## src/rtl/rc4_pkg.sv

```systemverilog
// Shared definitions for the RC4 key-search slice: FSM state encodings,
// plaintext alphabet bounds and the S-RAM port owner encoding.
package rc4_pkg;

  localparam int unsigned STATE_W = 4;
  typedef logic [STATE_W-1:0] state_t;

  localparam state_t ST_IDLE      = 4'd0;
  localparam state_t ST_INC_I     = 4'd1;
  localparam state_t ST_RD_I_WAIT = 4'd2;
  localparam state_t ST_RD_I      = 4'd3;
  localparam state_t ST_CALC_J    = 4'd4;
  localparam state_t ST_SET_J     = 4'd5;
  localparam state_t ST_RD_J_WAIT = 4'd6;
  localparam state_t ST_RD_J      = 4'd7;
  localparam state_t ST_WR_I      = 4'd8;
  localparam state_t ST_WR_J      = 4'd9;
  localparam state_t ST_SET_F     = 4'd10;
  localparam state_t ST_RD_F_WAIT = 4'd11;
  localparam state_t ST_RD_F      = 4'd12;
  localparam state_t ST_WR_OUT    = 4'd13;
  localparam state_t ST_CHECK     = 4'd14;
  localparam state_t ST_DONE      = 4'd15;

  // Accepted plaintext: space or lowercase a..z
  localparam logic [7:0] CHAR_SPACE = 8'h20;
  localparam logic [7:0] CHAR_LO    = 8'h61;
  localparam logic [7:0] CHAR_HI    = 8'h7A;

  // Value of mem_owner selecting who drives the S-RAM port
  localparam logic OWNER_SHUFFLE = 1'b0;
  localparam logic OWNER_DECRYPT = 1'b1;

endpackage

```

## src/rtl/rc4_char_check.sv

```systemverilog
// Combinational alphabet test: high when the byte is a space or a..z.
import rc4_pkg::*;

module rc4_char_check (
  input  logic [7:0] byte_in,
  output logic       valid
);

  // Range compare against the shared alphabet bounds
  always_comb begin
    valid = (byte_in == CHAR_SPACE) ||
            ((byte_in >= CHAR_LO) && (byte_in <= CHAR_HI));
  end

endmodule

```

## src/rtl/rc4_decrypt.sv

```systemverilog
// RC4 keystream generator and decryptor. Walks the already-shuffled S array,
// XORs each keystream byte with the encrypted ROM and writes the plaintext to
// the decrypted RAM, optionally aborting on the first non-text byte.
import rc4_pkg::*;

module rc4_decrypt #(
  parameter int MSG_LEN  = 32,
  parameter int VALIDATE = 1
) (
  input  logic       clk,
  input  logic       rst,
  input  logic       start,
  output logic       done,
  output logic       key_valid,
  output logic       mem_owner,
  output logic [7:0] s_addr,
  output logic [7:0] s_data,
  output logic       s_wen,
  input  logic [7:0] s_q,
  output logic [7:0] rom_addr,
  input  logic [7:0] rom_q,
  output logic [7:0] dec_addr,
  output logic [7:0] dec_data,
  output logic       dec_wen
);

  localparam logic [8:0] K_LAST = 9'(MSG_LEN - 1);

  state_t     state;
  logic [7:0] i;
  logic [7:0] j;
  logic [8:0] k;
  logic [7:0] si;
  logic [7:0] sj;
  logic [7:0] f;
  logic [7:0] enc;
  logic       char_ok;

  // dec_data still holds the byte written in WR_OUT while in CHECK
  rc4_char_check u_char_check (
    .byte_in (dec_data),
    .valid   (char_ok)
  );

  // Main PRGA sequencer; every output is a register updated here
  always_ff @(posedge clk or posedge rst) begin
    if (rst) begin
      state     <= ST_IDLE;
      i         <= '0;
      j         <= '0;
      k         <= '0;
      si        <= '0;
      sj        <= '0;
      f         <= '0;
      enc       <= '0;
      done      <= 1'b0;
      key_valid <= 1'b0;
      mem_owner <= OWNER_SHUFFLE;
      s_addr    <= '0;
      s_data    <= '0;
      s_wen     <= 1'b0;
      rom_addr  <= '0;
      dec_addr  <= '0;
      dec_data  <= '0;
      dec_wen   <= 1'b0;
    end else begin
      case (state)
        ST_IDLE: begin
          if (start) begin
            i         <= '0;
            j         <= '0;
            k         <= '0;
            mem_owner <= OWNER_DECRYPT;
            state     <= ST_INC_I;
          end
        end
        ST_INC_I: begin
          i      <= i + 8'd1;
          s_addr <= i + 8'd1;
          state  <= ST_RD_I_WAIT;
        end
        ST_RD_I_WAIT: state <= ST_RD_I;
        ST_RD_I: begin
          si    <= s_q;
          state <= ST_CALC_J;
        end
        ST_CALC_J: begin
          j     <= j + si;
          state <= ST_SET_J;
        end
        ST_SET_J: begin
          s_addr <= j;
          state  <= ST_RD_J_WAIT;
        end
        ST_RD_J_WAIT: state <= ST_RD_J;
        ST_RD_J: begin
          sj    <= s_q;
          state <= ST_WR_I;
        end
        // S[i] is written before S[j], so i==j leaves the original si in place
        ST_WR_I: begin
          s_addr <= i;
          s_data <= sj;
          s_wen  <= 1'b1;
          state  <= ST_WR_J;
        end
        ST_WR_J: begin
          s_addr <= j;
          s_data <= si;
          s_wen  <= 1'b1;
          state  <= ST_SET_F;
        end
        ST_SET_F: begin
          s_wen    <= 1'b0;
          s_addr   <= si + sj;
          rom_addr <= k[7:0];
          state    <= ST_RD_F_WAIT;
        end
        ST_RD_F_WAIT: state <= ST_RD_F;
        ST_RD_F: begin
          f     <= s_q;
          enc   <= rom_q;
          state <= ST_WR_OUT;
        end
        ST_WR_OUT: begin
          dec_addr <= k[7:0];
          dec_data <= f ^ enc;
          dec_wen  <= 1'b1;
          state    <= ST_CHECK;
        end
        ST_CHECK: begin
          dec_wen <= 1'b0;
          if ((VALIDATE == 1) && !char_ok) begin
            key_valid <= 1'b0;
            done      <= 1'b1;
            mem_owner <= OWNER_SHUFFLE;
            state     <= ST_DONE;
          end else if (k == K_LAST) begin
            key_valid <= 1'b1;
            done      <= 1'b1;
            mem_owner <= OWNER_SHUFFLE;
            state     <= ST_DONE;
          end else begin
            k     <= k + 9'd1;
            state <= ST_INC_I;
          end
        end
        ST_DONE: begin
          if (!start) begin
            done      <= 1'b0;
            key_valid <= 1'b0;
            state     <= ST_IDLE;
          end
        end
        default: state <= ST_IDLE;
      endcase
    end
  end

endmodule

```

## config.mk

```make
export PLATFORM = asap7
export DESIGN_NAME = rc4_decrypt
export DESIGN_NICKNAME = d
export VERILOG_FILES = /design/src/rtl/rc4_pkg.sv /design/src/rtl/rc4_char_check.sv /design/src/rtl/rc4_decrypt.sv
export SDC_FILE = /design/constraint.sdc
export NUM_CORES = 1
export LEC_CHECK = 0
export ABC_AREA = 0
export BUFFER_PORTS_ARGS = -buffer_cell BUFx4_ASAP7_75t_R
export CORE_MARGIN = 1
export CORE_UTILIZATION = 54
export CORNER = TC
export CTS_CLUSTER_SIZE = 24
export DETAILED_ROUTE_END_ITERATION = 6
export HOLD_SLACK_MARGIN = 5.0
export PLACE_DENSITY = 0.84
export SLEW_MARGIN = 30
export SYNTH_ARGS = -nofsm -noshare
export SYNTH_HDL_FRONTEND = slang
export SYNTH_SLANG_ARGS = --single-unit
```

## constraint.sdc

```tcl
# times in ps, capacitances in fF
create_clock -name clk -period 386 [get_ports clk]
set_clock_uncertainty 20 [all_clocks]
set_input_delay 77.2 -clock clk [delete_from_list [all_inputs] [get_ports clk]]
set_output_delay 77.2 -clock clk [all_outputs]
set_load 0.5 [all_outputs]
```

# After elaboration in Yosys (flattened, before gate mapping)
# Index checks and enable logic that the tools add are counted.
totals:
  inputBits: 19
  rom_bits: 0
  elab_cells: 92
  mem_bits_rw: 0
  latchBits: 0
  output_inout_bits: 45
  n_memories: 0
  ff_bits: 106
op_classes:
  n_reduce_logical: 19
  n_mul: 0
  n_div: 0
  n_shift: 0
  addsub: 4
  eq_ne: 22
  order_cmp: 2
  n_bitwise: 1
  n_mux: 26
op_table:
  columns: ["op", "n"]
  rows:
  - ["4-bit case mux with 16 select lines", 1]
  - ["8-bit case mux with 2 select lines", 3]
  - ["4-bit equality test, second input constant", 8]
  - ["8-bit case mux with 4 select lines", 1]
  - ["9-bit 2-to-1 mux", 3]
  - ["9-bit case mux with 2 select lines", 1]
  - ["8-bit adder", 2]
  - ["4-bit by 3-bit equality test with 1-bit output, second input constant", 4]
  - ["4-bit 2-to-1 mux", 4]
  - ["2-bit nonzero test", 7]
  - ["1-bit case mux with 2 select lines", 5]
  - ["9-bit by 1-bit adder with 9-bit output, second input constant", 1]
  - ["9-bit by 5-bit equality test with 1-bit output, second input constant", 1]
  - ["8-bit by 1-bit adder with 8-bit output, second input constant", 1]
  - ["4-bit by 2-bit equality test with 1-bit output, second input constant", 2]
  - ["8-bit by 6-bit equality test with 1-bit output, second input constant", 1]
  - ["8-bit by 7-bit >= comparator with 1-bit output, second input constant", 1]
  - ["8-bit by 7-bit less-or-equal comparator with 1-bit output, second input constant", 1]
  - ["8-bit 2-to-1 mux", 1]
  - ["2-bit inequality test, second input constant", 4]
  - ["8-bit bitwise XOR", 1]
  - ["1-bit 2-to-1 mux", 7]
  - ["2-bit AND reduction", 3]
  - ["3-bit AND reduction", 2]
  - ["other kinds (8)", 9]

# Depth between registers and ports, before layout
# Gate-level depths: netlist of the first run.
depth:
  depth_word: 5
  mapped_depth: 11
  depth_no_buf: 10

# Hierarchy
# A second synthesis of the first run with hierarchy kept.
unflattened:
  cells_unflattened: 648
  area_unflattened_um2: 90.556
modules_own_cells:
  columns: ["module", "cells_per_inst", "area_each_um2", "seq_area_each_um2", "n_inst"]
  rows:
  - ["rc4_decrypt", 638, 89.638, 40.182, 1]
  - ["rc4_char_check", 10, 0.919, 0.000, 1]

# Worst setup path after synthesis of the first run
# Ideal clock, no wire load.
synth_path:
  kind: "register -> register"
  start: "register si[1]"
  end: "register s_addr[7]"
  required_ps: 338.4
  synth_period_minus_slack_ps: 381.3
  path_buffers: 0
  setup_ps: 27.6
  arrival_time_ps: 333.7
  stages_incl_launch_ff: 11
  setup_slack_ps: 4.7
  path_cell_list: "DFFASRHQNx1 > INVx1 > FAx1 > INVx1 > FAx1 > MAJx2 > OA221x2 > OA22x2 > XNOR2x2 > OA211x2 > AOI21x1"
synth_between:
  elab_chain_cells: 2
synth_lines:
  columns: ["element", "line", "source"]
  rows:
  - ["from (decl)", "rc4_decrypt.sv:33", "logic [7:0] si;"]
  - ["from (signal assigned)", "rc4_decrypt.sv:84", "si <= s_q;"]
  - ["8-bit adder", "rc4_decrypt.sv:115", "s_addr <= si + sj;"]
  - ["8-bit case mux with 4 select lines", "rc4_decrypt.sv:67", "case (state)"]
  - ["to (signal assigned)", "rc4_decrypt.sv:79", "s_addr <= i + 8'd1;"]
  - ["to (signal assigned)", "rc4_decrypt.sv:108", "s_addr <= j;"]
  - ["to (signal assigned)", "rc4_decrypt.sv:115", null]
  - ["to (decl)", "rc4_decrypt.sv:16", "output logic [7:0] s_addr,"]
# No other way between the ends.
# A chain may end at the register's enable or synchronous reset.

# Worst setup path after layout of the first run
# Ends and elaborated chain as after synthesis.

==> metrics.yaml, run 1 <==
outcome:
  run_status: "complete, no violations"
die:
  die-area_um2: 224
  floorplan_core_area_um2: 164
  floorplan.die.width_um: 15.0
  die_height_um: 15.0
  rows: 47
  io_pins: 64
  floorplan.initialDensity: 0.554
clock_tree:
  worst_setup_hold_path_clk_slew_ps: 30
  cts_hold_repair_buffers: 0
  worst_skew_pair.late_latency_ps: 68
  cts_root_buffer: "BUFx4"
  tritoncts: "done"
  postCtsResizedCells: 0
  cts_made_buffers: 9
  post_cts_setup_buffer_count: 0
  clock_sink_count: 106
  buffer_depth_of_the_longest_clock_path: 2
  ctsHtreeMaxLevel: 3
grt:
  grt_pass1_vias: 5663
  pin_count_of_the_biggest_net_entering_global_routing: 49
  track_usage: 0.0938
  gr-total-overflow: 0
  grt_pass1_wl_mm: 2.79
layout:
  top_register: "k"
  multi_input_comb_area_um2: 43.4
  area_growth_syn_to_layout_pct: 15.4
  filler_cell_count: 818
  register_area_um2: 40.2
  layout.nets: 809
  share_of_final_layout_standard_cells_stronger_than_drive_strength_1: 0.361
  mostFrequentLayoutCells: "DFFASRHQNx1 (106), TIEHIx1 (106), OA21x2 (86)"
  number_of_flip_flops_in_the_largest_register: 9
  antenna-diode-count: 0
pwr:
  p_switching_w: 0.000797
  seqPwrFrac: 0.338
  comb_power_share: 0.576
  cellInternalPower_w: 0.00133
  power.clock.fraction: 0.085
  max_rail_drop_vdd_uv: 5310
  cellLeakagePower_nw: 70.7
  powerDensity_nw_per_um2: 20300
  p_total_w: 0.00213
  switching_power_share_of_the_total: 0.375
worst_setup_path:
  rr_endpoint: "s_addr[7]$_DFFE_PP0P_"
  r2r.worst_path.cells: 10
  worstSetupStartpointType: "register"
  kind_of_end_point_of_the_critical_path: "register"
  timing.critical_path.slowest_cell_delay_ps: 67
  arrival_ps: 403
  worstPathCellList: "INVx1, FAx1, INVx1, FAx1, MAJx2, OA221x2, OA22x2, XNOR2x2, OA211x2, AOI21x1"
  worst-path-stages: 10
  timing.setup.critical_path_class: "reg -> reg"
  worst-r2r-setup-slack_ps: 12
  critical_path_required_ps: 415
  crit_family: "compound AO/OA/AOI/OAI gates"
  critPathMaxFanout: 2
  critical-path-slowest-cell: "DFFASRHQNx1"
  timing.rr.start: "si[1]$_DFFE_PP0P_"
  critPathBufInv: 2
route:
  dr_total_vias: 6150
  routedWlPerCell_um: 1.89
  m3_wirelength_um: 862
  wirelength_mm: 1.68
  highest-signal-layer: "M5"
  drt-initial-drc-count: 172
  firstDrtPassIters: 4
  detail_route.vias_per_cell: 6.94
  m4WireLength_um: 163
  wire_length_on_m2_um: 622
  ant_nets: 0
  detail_route.drc_violations: 0
sta:
  report.final.hold_viol_count: 0
  slew_headroom: 0.609
  slew_viols_final: 0
  setup_tns_final_ps: 0
  timing.final.setup_violations: 0
  layout_worst_path_cycle_share: 0.968
  finalCriticalPeriod_ps: 374
  tightestPinTransition_ps: 125
  rsz0062_at_grt: "no"
  max_freq_ghz: 2.68
min_path:
  min_delay_worst_endpoint: "enc[4]$_DFFE_PP0P_"
  hp-class: "in -> reg"
  hold_path_startpoint: "rom_q[4]"
  hold_depth: 2
logic_synthesis:
  synth_seq_cells: 106
  syn-mean-instance-area_um2: 0.144
  instance_count_of_the_mapped_netlist: 629
  synth_seq_area_share: 0.443
  synth.distinct_cells: 49
  ys.warnings.count: 1
  syn-cell-area_um2: 90.7
place:
  io_buffers: 63
  detailedPlacementHpwl_mm: 1.27
  gpl.final_weighted_congestion: 0.560
run:
  drv_cap: 0
-- power by group through the flow --
stage	Combinational [W]	Sequential [W]	Clock, W
floorplan	0.00107	0.000667	0
global placement	0.00120	0.000725	0
detailed placement	0.00122	0.000730	0
CTS	0.00123	0.000719	0.000183
global route	0.00128	0.000732	0.000193
finish	0.00123	0.000720	0.000181
-- cell usage after synthesis (all sizes together) --
| cell | n | share of area |
|---|---|---|
| AO31 | 1 | 0.0026 |
| OA222 | 1 | 0.0019 |
| NAND2 | 73 | 0.070 |
| FA | 3 | 0.0068 |
| AOI22 | 1 | 0.0016 |
| NOR2 | 11 | 0.011 |
| MAJ | 12 | 0.018 |
| OA22 | 6 | 0.0096 |
| OR4 | 7 | 0.0080 |
| AND4 | 3 | 0.0034 |
| AOI21 | 17 | 0.022 |
| AND2 | 17 | 0.017 |
| OAI21 | 16 | 0.021 |
| BUF | 44 | 0.041 |
| AO211 | 1 | 0.0026 |
| OR3 | 22 | 0.021 |
| XOR2 | 13 | 0.023 |
| AO222 | 1 | 0.0019 |
| AO21 | 33 | 0.032 |
| INV | 76 | 0.037 |
| TIEHI | 1 | 0.00048 |
| OA221 | 2 | 0.0051 |
| OR5 | 1 | 0.0013 |
| AOI211 | 1 | 0.0019 |
| AND3 | 14 | 0.014 |
| AO32 | 3 | 0.0039 |
| NOR3 | 1 | 0.0018 |
| OR2 | 16 | 0.015 |
| NAND3 | 3 | 0.0053 |
| OAI22 | 3 | 0.0048 |
| OA211 | 6 | 0.0077 |
| XNOR2 | 17 | 0.030 |
| DFFASRHQN | 106 | 0.44 |
| AND5 | 3 | 0.0058 |
| OA21 | 86 | 0.097 |
| AO221 | 2 | 0.0032 |
| AO22 | 6 | 0.0088 |
-- cell families after synthesis --
group,count (synthesis),synth area share
compound gates,186,0.227
fa+ha+maj,15,0.0243
xor+xnor,30,0.0532
other cells,1,0.000482
flops,106,0.443
buf+inv,120,0.0780
simple gates,171,0.174
-- per-layer routing --
layer | up-vias | track usage
M2 | 3440 | 0.223
M7 | - | 0
M1 | 2286 | -
M4 | 37 | 0.0259
M3 | 387 | 0.189
M5 | 0 | 0.0216
M6 | 0 | 0
-- metrics by stage --
stage                     hold slack, ps  cell area [µm²]  setup WS, ps  instances  utilization
after floorplan                     36.0             95.3          4.68        734            -
after detailed placement            38.3              103          15.9        870        0.628
after global routing                8.78              105         0.264        886        0.639
final                               14.3              105          12.2        886        0.639
after CTS                           13.0              105          13.6        886        0.639
after global placement              37.8              103          19.1        870        0.628
-- final cells by class --
type / count / share of cell area
Inverter: 76 / 0.0322
Sequential cell: 106 / 0.384
Clock inverter: 3 / 0.00251
Clock buffer: 13 / 0.0145
Tie cell: 106 / 0.0443
Tap cell: 94 / 0.0262
Timing Repair Buffer: 86 / 0.0818
Multi-Input combinational cell: 402 / 0.415
-- worst register-to-register path: stages (launching register included) --
cell,delay (ps)
DFFASRHQNx1,67
INVx1,23
FAx1,27
INVx1,21
FAx1,28
MAJx2,38
OA221x2,33
OA22x2,27
XNOR2x2,27
OA211x2,32
AOI21x1,13
-- worst max path at each step --
stage,startpoint,endpoint,slack [ps]
CTS,si[1]$_DFFE_PP0P_,s_addr[7]$_DFFE_PP0P_,14
floorplan,si[1]$_DFFE_PP0P_,s_addr[7]$_DFFE_PP0P_,5
global route,si[1]$_DFFE_PP0P_,s_addr[7]$_DFFE_PP0P_,0.3
finish,si[1]$_DFFE_PP0P_,s_addr[7]$_DFFE_PP0P_,12
detailed placement,si[1]$_DFFE_PP0P_,s_addr[7]$_DFFE_PP0P_,16
global placement,si[1]$_DFFE_PP0P_,s_addr[7]$_DFFE_PP0P_,19
(Power assumes the default switching activity.)
==> run 2: changes to the inputs <==
--- a/config.mk
+++ b/config.mk
@@ -17,4 +17,6 @@
 export SLEW_MARGIN = 30
 export SYNTH_ARGS = -nofsm -noshare
 export SYNTH_HDL_FRONTEND = slang
+export SYNTH_HIERARCHICAL = 1
+export SYNTH_MINIMUM_KEEP_SIZE = 0
 export SYNTH_SLANG_ARGS = --single-unit
==> run 2 against run 1 <==
Net effect:
- non-clock buffer count rose by 1
- synthesized area is 0.13% lower
- critical path depth shrank 2
- sequential power is 2% lower
- combinational power hardly changed
==> metrics.yaml, run 2 <==
clock_tree:
  post_cts_setup_buffer_count: 0  # unchanged
  postCtsResizedCells: 0  # unchanged
  worst_setup_hold_path_clk_slew_ps: 29  # about the same
  worst_skew_pair.late_latency_ps: 68  # about the same
  buffer_depth_of_the_longest_clock_path: 2  # unchanged
  clock_sink_count: 106  # unchanged
  cts_root_buffer: "BUFx4"
  cts_made_buffers: 9  # unchanged
  cts_hold_repair_buffers: 0  # unchanged
  ctsHtreeMaxLevel: 3  # unchanged
  tritoncts: "done"
layout:
  multi_input_comb_area_um2: 43.3  # -0.17%
  share_of_final_layout_standard_cells_stronger_than_drive_strength_1: 0.354  # -0.00723
  top_register: "k"
  area_growth_syn_to_layout_pct: 15.8
  layout.nets: 828  # +2.3%
  number_of_flip_flops_in_the_largest_register: 9  # unchanged
  mostFrequentLayoutCells: "DFFASRHQNx1 (106), TIEHIx1 (106), OA21x2 (82)"
  filler_cell_count: 792  # -3.2%
  final_cell_count_no_fill: 905  # +2.1%
  register_area_um2: 40.2  # unchanged
  antenna-diode-count: 0  # unchanged
place:
  io_buffers: 63  # unchanged
  detailedPlacementHpwl_mm: 1.34  # +5.7%
  numPlacedInstances: 889  # +2.2%
  gpl.final_weighted_congestion: 0.575  # +2.8%
die:
  floorplan.initialDensity: 0.553  # -0.000714
  die-area_um2: 223  # -0.12%
  io_pins: 64  # unchanged
  floorplan.die.width_um: 14.9  # about the same
  die_height_um: 14.9  # about the same
  floorplan_core_area_um2: 164  # unchanged
  rows: 47  # unchanged
logic_synthesis:
  netlist_top_cells_count: "DFFASRHQNx1 (106), OA21x2 (82), INVx1 (81), NAND2x1 (77), AO21x1 (51)"
  ys.warnings.count: 33  # +32
  yosys-top-cells-area: "DFFASRHQNx1 (44%), OA21x2 (9.2%), NAND2x1 (7.4%)"
  synth_most_common_cell: "DFFASRHQNx1"
  syn-mean-instance-area_um2: 0.140  # -3.1%
  syn-cell-area_um2: 90.6  # -0.13%
  asyncSetResetFlopFracSynth: 1.00  # unchanged
  synth.distinct_cells: 43  # -12%
  instance_count_of_the_mapped_netlist: 648  # +3.0%
  yosysTopAreaCellShare: 0.444  # +0.000571
  synth_seq_area_share: 0.444  # +0.000571
  synth.largest_area_cell: "DFFASRHQNx1"
  synth_flop_cell: "DFFASRHQNx1"
  synth_seq_cells: 106  # unchanged
outcome:
  run_status: "complete, no violations"
grt:
  grtUsagem3: 0.203  # +0.0140
  grt_pass1_wl_mm: 2.90  # +4.0%
  grtUsagem4: 0.0193  # -0.00656
  track_usage: 0.0980  # +0.00423
  globalRoute.busiestLayer: "M2"
  use_m2: 0.229  # +0.00663
  grt_pass1_vias: 5873  # +3.7%
  pin_count_of_the_biggest_net_entering_global_routing: 40  # -18%
  gr-total-overflow: 0  # unchanged
worst_setup_path:
  critPathMaxFanout: 5  # +3
  arrival_ps: 409  # +6 ps
  rr_endpoint: "j[7]$_DFFE_PP0P_"
  kind_of_end_point_of_the_critical_path: "register"
  worstSetupStartpointType: "register"
  critical_path_required_ps: 417  # +2 ps
  timing.setup.critical_path_class: "reg -> reg"
  worst-r2r-setup-slack_ps: 9  # -3 ps
  timing.rr.start: "si[1]$_DFFE_PP0P_"
  r2r.worst_path.cells: 8  # -2
route:
  m4WireLength_um: 183  # +12%
  routedWlPerCell_um: 1.94  # +2.5%
  detail_route.vias_per_cell: 7.10  # +2.2%
  detail_route.drc_violations: 0  # unchanged
  drt-initial-drc-count: 216  # +26%
  dr_total_vias: 6423  # +4.4%
  m3_wirelength_um: 922  # +7.0%
  wirelength_mm: 1.76  # +4.7%
  wire_length_on_m2_um: 609  # -2.1%
  firstDrtPassIters: 4  # unchanged
  ant_nets: 0  # unchanged
min_path:
  hp-class: "in -> reg"
  min_delay_worst_endpoint: "enc[5]$_DFFE_PP0P_"
  hold_path_startpoint: "rom_q[5]"
  hold_depth: 2  # unchanged
sta:
  finalCriticalPeriod_ps: 377  # +3.49 ps
  layout_worst_path_cycle_share: 0.977  # +0.00905
  finalHoldWorstSlack_ps: 14.3  # -0.0665 ps
  tightestPinTransition_ps: 135  # +9.97 ps
  report.final.hold_viol_count: 0  # unchanged
  rsz0062_at_grt: "no"
  slew_viols_final: 0  # unchanged
  slew_headroom: 0.577  # -0.0312
  timing.final.setup_violations: 0  # unchanged
  max_freq_ghz: 2.65  # -0.93%
  setup_tns_final_ps: 0  # unchanged
pwr:
  p_total_w: 0.00211  # -0.89%
  p_switching_w: 0.000801  # +0.50%
  cellLeakagePower_nw: 72.4  # +2.4%
  cellInternalPower_w: 0.00131  # -1.7%
  seqPwrFrac: 0.334  # -0.004
  power.clock.fraction: 0.084  # about the same
  switching_power_share_of_the_total: 0.380  # +0.00524
  max_rail_drop_vdd_uv: 5050  # -5.0%
  powerDensity_nw_per_um2: 20100  # -1.1%
  comb_power_share: 0.582  # +0.006
run:
  drv_cap: 0  # unchanged
run 2: changes by cell type in the layout (fill, tap and decap cells not counted), sizes merged, moves of 4 or more:
cell   change
AO21      +19
OA211     +12
AND2       +9
AOI21      -7
OR2        -7
AND3       +5
INV        +5
NAND2      +5
XOR2       -5
AO22       -4
OA21       -4
run 2: layout make-up:
class	instances	share of cell area
Timing Repair Buffer	87	0.0830
Clock inverter	3	0.00250
Tap cell	94	0.0261
Tie cell	106	0.0442
Inverter	81	0.0341
Clock buffer	13	0.0138
Sequential cell	106	0.383
Multi-Input combinational cell	415	0.413
run 2: layer usage:
metal  vias to the layer above  part of all wire
M7                           -                 0
M6                           0                 0
M5                           0             0.023
M4                          49              0.10
M3                         489              0.53
M2                        3547              0.35
M1                        2338                 -
run 2: worst max-delay path by stage:
stage | slack (ps) | cells past startpoint | endpoint | start
2_1_floorplan | 4 | 10 | j[7]$_DFFE_PP0P_ | si[0]$_DFFE_PP0P_
3_3_place_gp | 25 | 8 | j[7]$_DFFE_PP0P_ | si[1]$_DFFE_PP0P_
3_5_place_dp | 16 | 8 | j[7]$_DFFE_PP0P_ | si[1]$_DFFE_PP0P_
4_1_cts | 11 | 8 | j[7]$_DFFE_PP0P_ | si[1]$_DFFE_PP0P_
5_1_grt | 6 | 8 | j[7]$_DFFE_PP0P_ | si[1]$_DFFE_PP0P_
6_report | 9 | 8 | j[7]$_DFFE_PP0P_ | si[1]$_DFFE_PP0P_
run 2: cells by family after synthesis:
logic type,after synthesis,synth area share
AOI/OAI and AO/OA,193,0.227
other,1,0.000483
and+or+nand+nor,183,0.184
DFF,106,0.444
xor gates and xnor gates,27,0.0483
adders and majority gates,12,0.0198
buffers and inverters,126,0.0776
run 2: power groups by stage:
stage	registers, W	logic (W)	clock network (W)
finish	0.000704	0.00123	0.000177
global route	0.000714	0.00128	0.000188
CTS	0.000703	0.00123	0.000178
detailed placement	0.000713	0.00122	0
global placement	0.000708	0.00120	0
floorplan	0.000664	0.00104	0
run 2: through the flow:
step / util / setup slack [ps] / instance area, µm²
2_1_floorplan: - / 4.26 / 95.1
4_1_cts: 0.640 / 11.5 / 105
3_5_place_dp: 0.630 / 16.2 / 103
6_report: 0.640 / 8.74 / 105
3_3_place_gp: 0.630 / 25.1 / 103
5_1_grt: 0.640 / 5.83 / 105
run 2: critical path, stage by stage (launching register included):
cell and delay (ps):
DFFASRHQNx1 83, FAx1 48, FAx1 42, MAJx2 38, MAJx2 31, MAJx2 29, MAJx2 30, AOI211x1 17
OR3x1 21
==> run 3: changes to the inputs <==
--- a/config.mk
+++ b/config.mk
@@ -13,7 +13,8 @@
 export CTS_CLUSTER_SIZE = 24
 export DETAILED_ROUTE_END_ITERATION = 6
 export HOLD_SLACK_MARGIN = 5.0
-export PLACE_DENSITY = 0.84
+export PLACE_DENSITY = 0.78
+export SKIP_LAST_GASP = 1
 export SLEW_MARGIN = 30
 export SYNTH_ARGS = -nofsm -noshare
 export SYNTH_HDL_FRONTEND = slang
==> run 3 against run 2 <==
Net effect:
- sequential share of layout area shrank 0.090 points
- flip-flop and latch count is the same
- critical path depth is the same
- non-clock buffer count shrank 1
- final cell count shrank 0.11%
- utilization grew 0.15 points
- critical path type unchanged
- largest power group unchanged
==> metrics.yaml, run 3 (synthesis results as in run 2) <==
route:
  wire_length_on_m2_um: 637  # +4.6%
  highest-signal-layer: "M5"
  ant_nets: 0  # unchanged
  detail_route.drc_violations: 0  # unchanged
  drt-initial-drc-count: 150  # -31%
  dr_total_vias: 6251  # -2.7%
  wirelength_mm: 1.69  # -3.8%
  routedWlPerCell_um: 1.87  # -3.7%
  detail_route.vias_per_cell: 6.91  # -2.6%
  m4WireLength_um: 143  # -22%
  m3_wirelength_um: 860  # -6.7%
  firstDrtPassIters: 4  # unchanged
sta:
  timing.final.setup_violations: 0  # unchanged
  layout_worst_path_cycle_share: 0.956  # -0.0216
  finalHoldWorstSlack_ps: 11.9  # -2.40 ps
  finalCriticalPeriod_ps: 369  # -8.35 ps
  tightestPinTransition_ps: 135  # -0.240 ps
  slew_viols_final: 0  # unchanged
  slew_headroom: 0.578  # +0.000751
  report.final.hold_viol_count: 0  # unchanged
  postLayoutSetupSlackWorst_ps: 17.1  # +8.35 ps
  max_freq_ghz: 2.71  # +2.3%
  rsz0062_at_grt: "no"
  setup_tns_final_ps: 0  # unchanged
worst_setup_path:
  arrival_ps: 412  # +4 ps
  timing.rr.start: "si[1]$_DFFE_PP0P_"
  worst_path_most_repeated_cell: "MAJx2"
  critPathMaxFanout: 5  # unchanged
  critical_path_required_ps: 429  # +12 ps
  worstSetupStartpointType: "register"
  critical-path-slowest-cell: "DFFASRHQNx1"
  worstPathCellList: "FAx1, FAx1, MAJx2, MAJx2, MAJx2, MAJx2, OA21x2, OR3x1"
  crit_path_start: "si[1]$_DFFE_PP0P_"
  timing.critical_path.slowest_cell_delay_ps: 83  # about the same
  timing.setup.critical_path_class: "reg -> reg"
  kind_of_end_point_of_the_critical_path: "register"
clock_tree:
  post_cts_setup_buffer_count: 0  # unchanged
  cts_made_buffers: 9  # unchanged
  ctsHtreeMaxLevel: 3  # unchanged
  buffer_depth_of_the_longest_clock_path: 2  # unchanged
  clock_sink_count: 106  # unchanged
  worst_skew_pair.late_latency_ps: 68  # about the same
  tritoncts: "done"
  cts_hold_repair_buffers: 0  # unchanged
  worst_setup_hold_path_clk_slew_ps: 30  # about the same
  postCtsResizedCells: 0  # unchanged
  cts_root_buffer: "BUFx4"
die:
  io_pins: 64  # unchanged
  floorplan.die.width_um: 14.9  # unchanged
  floorplan.initialDensity: 0.553  # unchanged
  floorplan_core_area_um2: 164  # unchanged
  die_height_um: 14.9  # unchanged
  die-area_um2: 223  # unchanged
  rows: 47  # unchanged
layout:
  filler_cell_count: 878  # +11%
  number_of_flip_flops_in_the_largest_register: 9  # unchanged
  register_area_um2: 40.2  # unchanged
  final_core_utilization: 0.642  # +0.00151
  layout.nets: 827  # -0.12%
  mostFrequentLayoutCells: "DFFASRHQNx1 (106), TIEHIx1 (106), OA21x2 (82)"
  area_growth_syn_to_layout_pct: 16.1
  top_register: "k"
  multi_input_comb_area_um2: 43.3  # unchanged
  share_of_final_layout_standard_cells_stronger_than_drive_strength_1: 0.353  # -0.000798
  antenna-diode-count: 0  # unchanged
min_path:
  hp-class: "in -> async"
place:
  detailedPlacementHpwl_mm: 1.28  # -4.7%
  pre_cts_ws_ps: 20.5  # +4.22 ps
  gpl.final_weighted_congestion: 0.555  # -3.5%
  io_buffers: 63  # unchanged
grt:
  gr-total-overflow: 0  # unchanged
  track_usage: 0.0951  # -0.00287
  grt_pass1_vias: 5752  # -2.1%
  grt_pass1_wl_mm: 2.80  # -3.2%
  pin_count_of_the_biggest_net_entering_global_routing: 73  # +83%
outcome:
  run_status: "complete, no violations"
run:
  drv_cap: 0  # unchanged
pwr:
  max_rail_drop_vdd_uv: 5950  # +18%
  cellLeakagePower_nw: 72.5  # +0.17%
  powerDensity_nw_per_um2: 20100  # -0.25%
[run 3: cell type report]
cell class | instances | area share
multi-input combinational | 415 | 0.412
sequential | 106 | 0.382
timing repair buffer | 86 | 0.0820
tie | 106 | 0.0441
inverter | 81 | 0.0340
tap | 94 | 0.0261
clock buffer | 14 | 0.0157
clock inverter | 2 | 0.00375
[run 3: worst max-delay path, delay by kind of cell, from the launching register on]
family	cells	cell delay, ps
adder cells (fa/ha/maj)	6	214
flip-flops	1	83
AND/OR/NAND/NOR	1	28
AO/OA/AOI/OAI	1	19
[run 3: through the flow]
stage          total power [W]  cells  area, µm²
6_report               0.00211    904        105
5_1_grt                0.00219    904        105
4_1_cts                0.00211    904        105
3_5_place_dp           0.00193    888        103
3_3_place_gp           0.00191    888        103
2_1_floorplan          0.00170    753       95.1
[run 3: path summary, 6_finish.rpt]
check,end,slack [ps],cells after the start
min reg2reg,s_addr[0]$_DFFE_PP0P_,36,1
min,dec_data[1]$_DFFE_PP0P_,12,2
min in group clk,enc[2]$_DFFE_PP0P_,14,2
max in group asynchronous,s_addr[6]$_DFFE_PP0P_,224,3
max,j[7]$_DFFE_PP0P_,17,8
max reg2reg,j[7]$_DFFE_PP0P_,17,8
[run 3: report_power, final]
| group | leakage [nW] | switching [W] | internal [W] |
|---|---|---|---|
| combinational | 51.1 | 0.000538 | 0.000687 |
| clock | 2.28 | 0.000105 | 0.0000805 |
| sequential | 19.1 | 0.000147 | 0.000550 |
[run 3: per-layer routing]
layer  global-route usage  up-vias
M7                      0        -
M6                      0        0
M5                 0.0296        0
M4                 0.0226       56
M3                  0.188      379
M2                  0.226     3479
M1                      -     2337
